===== config.mk =====
export PLATFORM = asap7
export DESIGN_NAME = alu_op_sequencer
export DESIGN_NICKNAME = d
export VERILOG_FILES = /design/src/rtl/alu_pkg.sv /design/src/rtl/alu_prog_mem.sv /design/src/rtl/alu_op_sequencer.sv
export SDC_FILE = /design/constraint.sdc
export NUM_CORES = 1
export LEC_CHECK = 0
export BUFFER_PORTS_ARGS = -buffer_cell BUFx2_ASAP7_75t_R
export CAP_MARGIN = 15
export CORE_MARGIN = 2
export CORE_UTILIZATION = 55
export CORNER = BC
export DETAILED_ROUTE_END_ITERATION = 12
export HOLD_SLACK_MARGIN = 5.0
export PLACE_DENSITY = 0.73
export SLEW_MARGIN = 20
export SYNTH_ARGS = -nofsm -noshare
export SYNTH_HDL_FRONTEND = slang
export SYNTH_SLANG_ARGS = --single-unit

===== constraint.sdc =====
# times in ps, capacitances in fF
create_clock -name clk -period 297 [get_ports clk]
set_input_delay 0 -clock clk [delete_from_list [all_inputs] [get_ports clk]]
set_output_delay 0 -clock clk [all_outputs]
set_load 2 [all_outputs]

===== src/rtl/alu_pkg.sv =====
// rtl/alu_pkg.sv - shared opcodes, instruction fields and FSM states for the ALU sequencer
package alu_pkg;

  localparam logic [2:0] OP_ADD  = 3'b000;
  localparam logic [2:0] OP_INC  = 3'b001;
  localparam logic [2:0] OP_SUB  = 3'b010;
  localparam logic [2:0] OP_XOR  = 3'b011;
  localparam logic [2:0] OP_OR   = 3'b100;
  localparam logic [2:0] OP_AND  = 3'b101;
  localparam logic [2:0] OP_HALT = 3'b110;
  localparam logic [2:0] OP_NOP  = 3'b111;

  localparam int OP_MSB  = 10;
  localparam int OP_LSB  = 8;
  localparam int IMM_W   = 8;
  localparam int INSTR_W = OP_MSB + 1;

  typedef enum logic [2:0] {
    ST_IDLE,
    ST_FETCH,
    ST_ISSUE,
    ST_CAPTURE,
    ST_ADVANCE,
    ST_DONE
  } state_t;

endpackage


===== src/rtl/alu_prog_mem.sv =====
// rtl/alu_prog_mem.sv - single-port program register file, synchronous write, asynchronous read
module alu_prog_mem
  import alu_pkg::*;
#(
  parameter int DEPTH  = 16,
  parameter int ADDR_W = 4
) (
  input  logic               clk,
  input  logic               we,
  input  logic [ADDR_W-1:0]  addr,
  input  logic [INSTR_W-1:0] wdata,
  output logic [INSTR_W-1:0] rdata
);

  logic [INSTR_W-1:0] mem [DEPTH];

  always_ff @(posedge clk) begin
    if (we) mem[addr] <= wdata;
  end

  assign rdata = mem[addr];

endmodule


===== src/rtl/alu_op_sequencer.sv =====
// rtl/alu_op_sequencer.sv - runs a loaded ALU program against an 8-bit accumulator
module alu_op_sequencer
  import alu_pkg::*;
#(
  parameter int DEPTH  = 16,
  parameter int ADDR_W = $clog2(DEPTH)
) (
  input  logic              clk,
  input  logic              rst,
  input  logic              prog_we,
  input  logic [ADDR_W-1:0] prog_addr,
  input  logic [10:0]       prog_data,
  input  logic [7:0]        init_val,
  input  logic              start,
  output logic [7:0]        alu_a,
  output logic [7:0]        alu_b,
  output logic [2:0]        alu_sel,
  input  logic [7:0]        alu_out,
  input  logic              alu_cout,
  output logic [7:0]        acc,
  output logic              carry,
  output logic              busy,
  output logic              done
);

  state_t             state, state_n;
  logic [ADDR_W-1:0]  pc;
  logic [INSTR_W-1:0] ir;
  logic [INSTR_W-1:0] mem_rdata;
  logic [ADDR_W-1:0]  mem_addr;
  logic [2:0]         fetch_op;
  logic [2:0]         ir_op;
  logic               last_pc;

  // One port serves both loading (IDLE) and fetching (pc) since they never overlap.
  assign mem_addr = (state == ST_IDLE) ? prog_addr : pc;
  assign fetch_op = mem_rdata[OP_MSB:OP_LSB];
  assign ir_op    = ir[OP_MSB:OP_LSB];
  assign last_pc  = (pc == ADDR_W'(DEPTH - 1));

  alu_prog_mem #(.DEPTH(DEPTH), .ADDR_W(ADDR_W)) u_prog_mem (
    .clk   (clk),
    .we    (prog_we && (state == ST_IDLE)),
    .addr  (mem_addr),
    .wdata (prog_data),
    .rdata (mem_rdata)
  );

  always_ff @(posedge clk) begin
    if (rst) state <= ST_IDLE;
    else     state <= state_n;
  end

  always_comb begin
    state_n = state;
    case (state)
      ST_IDLE:    if (start) state_n = ST_FETCH;
      ST_FETCH: begin
        if (fetch_op == OP_HALT)     state_n = ST_DONE;
        else if (fetch_op == OP_NOP) state_n = ST_ADVANCE;
        else                         state_n = ST_ISSUE;
      end
      ST_ISSUE:   state_n = ST_CAPTURE;
      ST_CAPTURE: state_n = ST_ADVANCE;
      ST_ADVANCE: state_n = last_pc ? ST_DONE : ST_FETCH;
      ST_DONE:    state_n = ST_IDLE;
      default:    state_n = ST_IDLE;
    endcase
  end

  always_ff @(posedge clk) begin
    if (rst) begin
      acc     <= '0;
      carry   <= 1'b0;
      pc      <= '0;
      ir      <= '0;
      alu_a   <= '0;
      alu_b   <= '0;
      alu_sel <= OP_NOP;
    end else begin
      case (state)
        ST_IDLE: begin
          if (start) begin
            acc   <= init_val;
            carry <= 1'b0;
            pc    <= '0;
          end
        end
        ST_FETCH: ir <= mem_rdata;
        ST_ISSUE: begin
          alu_a   <= acc;
          alu_b   <= ir[IMM_W-1:0];
          alu_sel <= ir_op;
        end
        ST_CAPTURE: begin
          acc <= alu_out;
          // Only ADD defines the carry; SUB clears it, logic ops and INC leave it alone.
          if (ir_op == OP_ADD)      carry <= alu_cout;
          else if (ir_op == OP_SUB) carry <= 1'b0;
        end
        ST_ADVANCE: if (!last_pc) pc <= pc + 1'b1;
        default: ;
      endcase
    end
  end

  assign busy = (state != ST_IDLE);
  assign done = (state == ST_DONE);

endmodule


=== Word-level counts from Yosys, hierarchy flattened ===
Memory sizes are Yosys's and may differ from the RTL's.
Index checks and enable logic that the tools add are counted.

* Bits in registers: 46
* Memory bits (writable): 176
* Bits of input ports: 36
* Output and inout bits: 30
* Logic and storage cells: 48
* Memories: 1

{| class="wikitable"
|+ Memory list
! memory !! depth !! bits a word !! read ports !! clocked after Yosys merged registers in !! write ports !! line !! text
|-
| u_prog_mem.mem || 16 || 11 || 1 || 0 || 1 || alu_prog_mem.sv:15 || <nowiki>logic [INSTR_W-1:0] mem [DEPTH];</nowiki>
|}

* $add $sub $neg: 1
* Equal/unequal tests: 12
* Multiplexer cells: 17
* Reductions and logical operators: 9

{| class="wikitable"
|+ Operators with widths
! cell !! number
|-
| $pmux 8 s2 || 1
|-
| $pmux 3 s5 || 1
|-
| $eq 3x3->1 const B || 4
|-
| $mux 3 || 4
|-
| $mux 4 || 3
|-
| $eq 3x2->1 const B || 3
|-
| $mux 8 || 1
|-
| $pmux 4 s2 || 1
|-
| $logic_not 3->1 || 2
|-
| $reduce_and 3->1 || 2
|-
| $mux 1 || 5
|-
| $add 4x1->4 const B || 1
|-
| $eq 4x4->1 const B || 1
|-
| $ne 2x2->1 const B || 2
|-
| $reduce_bool 2->1 || 2
|-
| $eq 3x1->1 const B || 1
|-
| $ne 3x3->1 const B || 1
|-
| $reduce_bool 3->1 || 1
|-
| $pmux 1 s2 || 1
|-
| $reduce_and 2->1 || 1
|-
| $logic_and 1x1->1 || 1
|}

=== Logic depth before layout (Yosys ltp) ===
Gate-level depths: netlist of the first run.
An unclocked memory read counts as a cell.

* Depth after elaboration: 7
* Depth in mapped cells: 10
* Depth with buffers taken out: 8

=== Cells and area by module ===
From an unflattened synthesis of the first run, not the netlist that was laid out.

* Cells, all modules: 1176
* Area, all modules: 151.078 um^2

{| class="wikitable"
|+ By module, submodules not included
! module !! times used !! cells an instance !! area each (um^2) !! seq. area each (um^2)
|-
| alu_prog_mem || 1 || 933 || 119.702 || 51.322
|-
| alu_op_sequencer || 1 || 243 || 31.376 || 13.414
|}

=== Least setup slack after synthesis of the first run ===
OpenSTA, ideal clock, no wires.

* Path kind: register to register
* Start: register state[2]
* End: register state[0]
* Setup time: 15.1 ps
* Data arrival time: 224.7 ps
* Required time: 281.9 ps
* Path slack: 57.1 ps
* Cell stages (with the launch flop): 10
* Buffers on the path: 3
* Period minus slack after synthesis: 239.9 ps
* Cell sequence: DFFHQNx1 > BUFx3 > AND4x1 > AOI21x1 > BUFx3 > BUFx3 > OR3x1 > AO33x2 > NOR2x1 > AO31x2

* Cells in the longest elaborated chain, start to end: 6
* Elaborated cells on any way between the ends: 11
* Classes of those cells: eq/ne (6); mux (3); reduce/logical (1); memory (1)

{| class="wikitable"
|+ RTL lines
! what !! line !! text
|-
| start: declaration || alu_op_sequencer.sv:26 || <nowiki>state_t state, state_n;</nowiki>
|-
| start signal: assignment || alu_op_sequencer.sv:51 || <nowiki>else state <= state_n;</nowiki>
|-
| $logic_not 3->1 || alu_op_sequencer.sv:36, alu_op_sequencer.sv:56 ||
|-
| $mux 4 || alu_op_sequencer.sv:36 || <nowiki>assign mem_addr = (state == ST_IDLE) ? prog_addr : pc;</nowiki>
|-
| $mem_v2 16x11 || -- ||
|-
| $eq 3x3->1 || alu_op_sequencer.sv:59 || <nowiki>if (fetch_op == OP_HALT) state_n = ST_DONE;</nowiki>
|-
| $mux 3 || alu_op_sequencer.sv:59 ||
|-
| $pmux 3 s5 || alu_op_sequencer.sv:56 || <nowiki>case (state)</nowiki>
|}

Parallel ways exist; a longest one is shown, timed or not.
A chain may end at the register's enable or synchronous reset.

=== Final worst setup path of the first run ===
* Start: register state[1]
* End: memory u_prog_mem.mem[0][5] in the netlist's numbering

* Cells in the longest elaborated chain, start to end: 4
* Elaborated cells on any way between the ends: 5
* Classes of those cells: mux (3); reduce/logical (2)

{| class="wikitable"
|+ RTL lines
! what !! line !! text
|-
| $logic_not 3->1 (*) || alu_op_sequencer.sv:36, alu_op_sequencer.sv:43 ||
|-
| $logic_and 1x1->1 || alu_op_sequencer.sv:43 || <nowiki>.we (prog_we && (state == ST_IDLE)),</nowiki>
|-
| $mux 1 || alu_prog_mem.sv:18 || <nowiki>if (we) mem[addr] <= wdata;</nowiki>
|-
| $mux 1 (implied by the code) || alu_prog_mem.sv:18 ||
|-
| end: declaration || alu_prog_mem.sv:15 ||
|}

Mark *: on every way between the ends. The rest lies on a longest branch, timed or not.

==> impl_results.md, run 1 <==
- Status: complete, no violations
- Post-synth ARST share: 0%
- Final wirelength: 3.40 mm
- Top delay family on crit path: simple AND/OR/NAND/NOR gates
- Vias in the first global route: 10300
- Final period utilization: 92.7%
- M4 Use GR: 1.70%
- TritonCTS Sinks: 222
- Total Routing Usage GR: 9.15%
- DP Worst Slack: 26.4 ps
- Synth Warn #: 1
- Endpoints failing setup: 0
- Root cell of the clock tree: BUFx4
- Sequential share of the synthesized area: 40.6%
- Slowest CP cell: AND5x2
- Critical path buffer and inverter count: 3
- Clock tree buffer depth: 3
- Final worst slack: 21.7 ps
- Syn Inst Count: 1267
- Most frequent cells in the layout: DFFHQNx1, AO21x1, BUFx2
- Worst skew pair latency: 72 ps
- Post-synthesis cell area: 159 um2
- Post-layout min period: 275 ps
- Drt first-iter violations: 306
- Number of gates resized after CTS: 0
- Peak supply drop: 0.0102 V
- Final hold vios: 0
- CP max FO: 40
- PwrDens: 38000 mW/mm2
- Net count, final: 1461
- WHS: 7.54 ps
- Worst-path clk slew: 12 ps
- First-pass GRT wire length: 5.33 mm
- # H-tree levels: 1
- Commonest non-fill, non-tap cell in the layout: DFFHQNx1
- M3 usage: 18.4%
- Clk_skew: 4.80 ps
- Crit path launch type: register
- Crit path capture type: register
- Req. time, crit path: 363 ps
- Share of cells above drive strength 1: 32.7%
- Gr busiest metal: M2
- Vias per inst: 7.39
- I/O pin cnt: 66
- Core area: 284 um2
- Num CTS Buffers: 26
- Syn avg cell area: 0.126 um2
- Full die area: 442 um2
- Antenna-violating nets left: 0
- DRC Markers: 0
- Die Ht: 21.0 um
- Input/output buffers: 65
- Hold crit path type: in2reg
- Syn_nets: 1303
- Postcts setup bufs: 0
- Drt first pass iters: 4
- P&R area growth vs syn: 11.8%
- Drt wl/cell: 2.18 um
- Seq cells post-synth: 222
- Slowest Stage Delay on Critical Path: 63 ps
- Crit Path Category: reg2reg
- Synth unique cells: 33
- Initial Util: 56.2%
- Primary FF master, synth: DFFHQNx1
- Antenna Cells: 0
- FP Rows: 62
- Worst slew margin: 57.5%
- GR Util M2: 22.6%
- Max Cap Viol: 0
- Hpwl dp: 2.15 mm
- GRT overflow: 0
- Unrepaired setup endpoints after global routing: false
- Setup TNS Final: 0 ps
- Pins Over Slew Limit: 0
- Static Leak: 0.108 uW
- Non-Filler Instances: 1563
- CTS tree: built
- Largest net degree at the start of global routing: 41
- Worst-Margin Slew: 136 ps
- F_max: 3.63 GHz
- Via Count: 11500
- Cell repeated most along the worst path: BUFx3
- Cells along the critical path: BUFx3 > AND4x1 > AOI21x1 > BUFx3 > AND5x2 > NOR2x1 > AO21x1 > BUFx2
- Worst path arrival time: 341 ps
- Routability cong.: 0.574
- Placed insts: 1383
- Die width: 21.0 um
cells in the mapped netlist, drive strengths merged, types with 4 or more instances:
master / instances / area (um2)
INV: 118 / 5.19
BUF: 104 / 8.97
OR3: 32 / 2.80
AND3: 27 / 2.48
AO221: 8 / 1.17
OA21: 6 / 0.612
NAND2: 117 / 10.2
AO33: 4 / 0.583
AND4: 5 / 0.510
NOR2: 185 / 16.2
AND5: 8 / 2.33
DFFHQN: 222 / 64.7
AND2: 37 / 3.47
OA211: 130 / 15.2
AO21: 217 / 19.0
AOI21: 31 / 3.62
AOI211: 5 / 0.875
worst min-delay path: cells and delay by family:
family | cells | cell delay, ps
buffers and inverters | 2 | 34
AOI/OAI and AO/OA | 1 | 22
and+or+nand+nor | 1 | 33
per-stage QoR:
step | total power (uW) | util [%] | cell area, um2
4_1_cts | 6750 | 62.8 | 178
3_5_place_dp | 5780 | 57.2 | 162
5_1_grt | 6980 | 62.8 | 178
2_1_floorplan | 5500 | - | 159
6_report | 6770 | 62.8 | 178
3_3_place_gp | 5770 | 57.2 | 162
cell type report:
| type | count | area (um2) |
|---|---|---|
| multi-input combinational | 823 | 80.6 |
| timing repair buffer | 234 | 18.2 |
| fill | 1459 | 106 |
| inverter | 118 | 5.19 |
| tap | 124 | 3.62 |
| sequential | 222 | 64.7 |
| clock buffer | 42 | 5.89 |
registers in the layout, indices dropped and copies added (netlist names):
register	count
u_prog_mem.mem	176
ir	11
acc	8
alu_a	8
alu_b	8
pc	4
alu_sel	3
state	3
carry	1
final timing paths:
check / depth (start not counted) / end / slack [ps] / startpoint
worst min-delay path: 4 / u_prog_mem.mem[0][0]$_DFFE_PP_ / 8 / prog_we
worst min register to register: 1 / ir[9]$_SDFFE_PP0P_ / 45 / ir[9]$_SDFFE_PP0P_
worst max register to register: 8 / u_prog_mem.mem[0][5]$_DFFE_PP_ / 22 / state[1]$_SDFFE_PP0P_
worst max-delay path: 8 / u_prog_mem.mem[0][5]$_DFFE_PP_ / 22 / state[1]$_SDFFE_PP0P_
power by group:
group	internal [uW]	total, uW	switching, uW
Sequential	2150	2610	459
Clock	483	875	393
Combinational	1780	3280	1510
cells by family after synthesis:
kind of cell	count (synthesis)	share of synthesized area (%)
DFF	222	40.6
AOI/OAI and AO/OA	405	26.2
xor gates and xnor gates	2	0.201
buffers and inverters	222	8.88
and+or+nand+nor	416	24.2
what timing repair did:
item                       CTS  global route
hold endpoints to repair   198             0
setup endpoints to repair    0             0
hold buffers               138             0
per-layer routing:
metal / routed length, um / share of wire (%) / vias to the layer above
M1: - / - / 4581
M2: 1400 / 41 / 6307
M3: 1630 / 48 / 585
M4: 315 / 9.3 / 73
M5: 64 / 1.9 / 0
M6: 0 / 0 / 0
M7: 0 / 0 / -
No activity file was read; power rests on OpenSTA's default activity.
==> run 2: changes to the inputs <==
- CAP_MARGIN: 15 -> 20
- CORE_ASPECT_RATIO: not set -> 0.6
- clock period: 297 -> 280 ps (I/O delays scaled with it)
==> run 2 against run 1 <==
- sequential share of layout area is 0.51 points higher
- flip-flop and latch count stayed put
- global-route usage is 0.21 points lower
- final cell count is 4.0% lower
- first-iteration DRC count is 4.6% lower
- count of clock-buffer cells in the layout is 26 lower
- power is 4.8% higher
- largest cell class unchanged
- largest power group unchanged
==> impl_results.md, run 2 (synthesis gave the netlist of run 1 again) <==
- Status: complete, no violations
- Crit path launch type: register
- Worst path arrival time: 328 ps
- Worst skew pair latency: 65 ps
- Die Ht: 17.2 um
- First-pass GRT wire length: 5.31 mm
- Most frequent cells in the layout: DFFHQNx1, AO21x1, NOR2x1
- Vias in the first global route: 10100
- Hold crit path type: in2reg
- P&R area growth vs syn: 10.2%
- Core area: 284 um2
- Crit path capture type: register
- Worst-case reg-to-reg path depth: 9
- # H-tree levels: 1
- I/O pin cnt: 66
- Net count, final: 1438
- CP endpoint: ir[4]$_SDFFE_PP0P_
- Vias per inst: 7.70
- Worst slew margin: 60.3%
- Worst-path clk slew: 26 ps
- Unrepaired setup endpoints after global routing: false
- Via Count: 11600
- Total Power: 7090 uW
- GRT overflow: 0
- Initial Util: 56.1%
- Endpoints failing setup: 0
- Fin area: 176 um2
- FP Rows: 48
- WHS: 5.62 ps
- Worst-Margin Slew: 127 ps
- Pins Over Slew Limit: 0
- Drt first-iter violations: 292
- Commonest non-fill, non-tap cell in the layout: DFFHQNx1
- Share of cells above drive strength 1: 31.0%
- Most flops, register: u_prog_mem.mem
- Antenna Cells: 0
- Setup TNS Final: 0 ps
- Reg-to-reg startpoint: state[1]$_SDFFE_PP0P_
- DP Worst Slack: 13.1 ps
- PwrDens: 40300 mW/mm2
- DRC Markers: 0
- Post-layout min period: 272 ps
- Hpwl dp: 2.25 mm
- Final wirelength: 3.39 mm
- R2R setup slack: 8 ps
- CP max FO: 31
- Total Routing Usage GR: 8.94%
- Routability cong.: 0.565
- F_max: 3.67 GHz
- Peak supply drop: 0.0193 V
- Crit Path Category: reg2reg
- Number of gates resized after CTS: 0
- CTS tree: built
- Req. time, crit path: 336 ps
- Max Cap Viol: 0
- Drt first pass iters: 4
- Biggest regs: u_prog_mem.mem: 176 flops, ir: 11 flops
- Input/output buffers: 65
- Drt wl/cell: 2.26 um
- Max reg flops: 176
- Static Leak: 0.108 uW
- Final worst slack: 7.50 ps
- Final hold vios: 0
- Antenna-violating nets left: 0
- Final period utilization: 97.3%
- Clk_skew: 6.47 ps
- TritonCTS Sinks: 222
- Worst reg2reg endpoint: ir[4]$_SDFFE_PP0P_
- Die width: 26.0 um
- Num CTS Buffers: 12
- DP Area: 163 um2
- Root cell of the clock tree: BUFx8
- Postcts setup bufs: 0
- Largest net degree at the start of global routing: 41
- Worst Setup SP: state[1]$_SDFFE_PP0P_
- Clock tree buffer depth: 3
- Post-CTS Hold Buffers: 107
- Full die area: 447 um2
run 2: cell count changes in the layout (fill, tap and decap cells not counted), moves of 2 or more:
cell and change:
BUFx3 +16, BUFx16f +10, BUFx2 -39, BUFx8 -21, BUFx4 -3, BUFx6f +4
BUFx4f -2
run 2: worst min path at each step:
stage                                      endpoint          from  cells past startpoint
finish              u_prog_mem.mem[14][4]$_DFFE_PP_  prog_data[4]                      5
global route        u_prog_mem.mem[12][1]$_DFFE_PP_  prog_data[1]                      5
CTS                  u_prog_mem.mem[5][0]$_DFFE_PP_  prog_data[0]                      5
detailed placement               carry$_SDFFE_PP0P_           rst                      2
global placement                 carry$_SDFFE_PP0P_           rst                      2
floorplan            u_prog_mem.mem[2][0]$_DFFE_PP_  prog_data[0]                      1
run 2: where the power goes:
part           internal (uW)  total, uW  switching (uW)
logic                   1900       3490            1590
clock network            435        839             404
registers               2270       2760             491
run 2: final cells by class:
cell class	instances	area [um2]
flip-flops and latches	222	64.7
fillers	1527	108
well taps	96	2.80
inverters	118	5.19
multi-input cells	823	80.6
repair buffers	225	18.1
clock buffers	16	4.36
run 2: worst max-delay path, stage by stage, from the launching register on:
cell and delay, ps:
DFFHQNx1 47, AND3x4 29, INVx3 16, AO21x2 28
BUFx6f 23, NAND2x1 9, OA211x2 27, OR3x1 20
OA211x2 25, OA211x2 22
run 2: per-layer routing:
| layer | global-route usage (%) | routed length (um) |
|---|---|---|
| M3 | 17.1 | 1560 |
| M4 | 1.26 | 328 |
| M6 | 0 | 0 |
| M7 | 0 | 0 |
| M2 | 23.5 | 1410 |
| M5 | 1.47 | 87 |
run 2: through the flow:
| step | std cells | utilization, % |
|---|---|---|
| after floorplan | 1267 | - |
| after global placement | 1375 | 57.5 |
| after detailed placement | 1375 | 57.5 |
| after CTS | 1498 | 61.8 |
| after global routing | 1500 | 61.9 |
| final | 1500 | 61.9 |
==> run 3: changes to the inputs <==
- CTS_BUF_LIST: not set -> BUFx4_ASAP7_75t_R BUFx8_ASAP7_75t_R
==> run 3 against run 2 <==
- clock skew shrank 2.1 ps
- wire length rose by 0.71%
- first-iteration DRC count is 4.1% higher
- combinational power barely moved
- critical path depth unchanged
- power increased by 2.3%
- count of clock-buffer cells in the layout is 24 higher
==> impl_results.md, run 3 (synthesis gave the netlist of run 1 again) <==
- Status: complete, no violations
- Most frequent cells in the layout: DFFHQNx1, AO21x1, NOR2x1
- Reg power frac: 38.2%
- CP max FO: 40
- Unrepaired setup endpoints after global routing: false
- Vias per inst: 7.57
- GRT overflow: 0
- Peak supply drop: 0.0170 V
- Largest net degree at the start of global routing: 41
- Drt first-iter violations: 304
- Worst Setup SP: state[1]$_SDFFE_PP0P_
- Worst-path clk slew: 14 ps
- I/O pin cnt: 66
- Clk pwr share: 13.8%
- Crit Path Category: reg2reg
- Final hold vios: 0
- Worst slew margin: 60.8%
- Max reg flops: 176
- PwrDens: 40600 mW/mm2
- Cells along the critical path: AND3x4 > INVx3 > AO21x2 > BUFx6f > NAND2x1 > OA211x2 > AO21x1 > OA211x2 > OA211x2
- Total Routing Usage GR: 9.10%
- Commonest non-fill, non-tap cell in the layout: DFFHQNx1
- Net count, final: 1457
- Postcts setup bufs: 0
- Reg-to-reg startpoint: state[1]$_SDFFE_PP0P_
- First-pass GRT wire length: 5.38 mm
- Most flops, register: u_prog_mem.mem
- Clk_skew: 4.37 ps
- Post-layout min period: 270 ps
- Antenna Cells: 0
- Final period utilization: 96.4%
- Hold crit path type: in2reg
- P&R area growth vs syn: 12.0%
- Slowest Stage Delay on Critical Path: 47 ps
- Slowest CP cell: DFFHQNx1
- Drt first pass iters: 4
- Num CTS Buffers: 24
- Biggest regs: u_prog_mem.mem: 176 flops, ir: 11 flops
- Max Cap Viol: 0
- Req. time, crit path: 342 ps
- Vias in the first global route: 10300
- Comb power frac: 48.1%
- FP Rows: 48
- Switching Power: 2510 uW
- Initial Util: 56.1%
- Share of cells above drive strength 1: 32.6%
- CTS tree: built
- Die width: 26.0 um
- Worst path arrival time: 332 ps
- Endpoints failing setup: 0
- Final wirelength: 3.41 mm
- Pins Over Slew Limit: 0
- Full die area: 447 um2
- Die Ht: 17.2 um
- Switching Fraction: 34.6%
- Input/output buffers: 65
- DRC Markers: 0
- Design internal power: 4740 uW
- Via Count: 11600
- Total Power: 7260 uW
- Hpwl dp: 2.25 mm
- Cell repeated most along the worst path: OA211x2
- Routability cong.: 0.565
- F_max: 3.71 GHz
- Critical path buffer and inverter count: 2
- Setup TNS Final: 0 ps
- R2R setup slack: 10 ps
- Antenna-violating nets left: 0
- Core area: 284 um2
- Top delay family on crit path: compound AO/OA/AOI/OAI gates
- Crit path launch type: register
- Root cell of the clock tree: BUFx8
- Static Leak: 0.110 uW
- Hold Path Origin: prog_data[6]
- Crit path capture type: register
- # H-tree levels: 1
- Worst skew pair latency: 65 ps
- Clock tree buffer depth: 3
- TritonCTS Sinks: 222
- Worst-Margin Slew: 125 ps
- Drt wl/cell: 2.22 um
==> run 3: cell types whose count changed in the layout (fill, tap and decap cells not counted), sizes merged <==
cell     previous run  this run
BUF               241       272
INV               118       120
CKINVDC             0         1
==> run 3: worst register-to-register path, delay by kind of cell, from the launching register on <==
family	cells	stage delay [ps]
buffers and inverters	2	43
AO/OA/AOI/OAI	5	122
AND/OR/NAND/NOR	2	57
flip-flops	1	47
==> run 3: what timing repair did <==
action	CTS	global route
resized for setup	0	0
hold buffers	116	0
hold endpoints to repair	198	0
==> run 3: final timing paths <==
path,to,cells after the start
worst min register to register,ir[9]$_SDFFE_PP0P_,1
worst max register to register,ir[6]$_SDFFE_PP0P_,9
worst min-delay path,u_prog_mem.mem[4][6]$_DFFE_PP_,5
worst max-delay path,ir[6]$_SDFFE_PP0P_,9
==> run 3: power by group through the flow <==
stage	logic [uW]	clock network (uW)	registers, uW
after global routing	3640	1050	2800
after detailed placement	3370	0	2810
final	3490	1000	2770
after floorplan	3070	0	2760
after global placement	3340	0	2810
after CTS	3470	1010	2770
==> run 3: routing by layer <==
| metal | wire, um | track usage [%] |
|---|---|---|
| M3 | 1550 | 17.2 |
| M7 | 0 | 0 |
| M6 | 0 | 0 |
| M2 | 1400 | 23.6 |
| M5 | 93 | 1.54 |
| M4 | 364 | 1.79 |
==> run 3: cell type report <==
cell class,instances,area (um2)
Multi-Input combinational cell,823,80.6
Fill cell,1513,106
Clock buffer,40,6.20
Clock inverter,3,0.510
Tap cell,96,2.80
Inverter,118,5.19
Sequential cell,222,64.7
Timing Repair Buffer,232,18.6
==> run 3: stage by stage <==
step	cells	area, um2	worst slack (ps)	util [%]	hold slack [ps]
finish	1534	179	10.1	62.9	6.13
global route	1534	179	6.90	62.9	5.29
CTS	1534	179	16.8	62.9	5.27
floorplan	1267	159	40.1	-	3.58
global placement	1375	163	15.5	57.5	19.9
detailed placement	1375	163	13.1	57.5	20.5
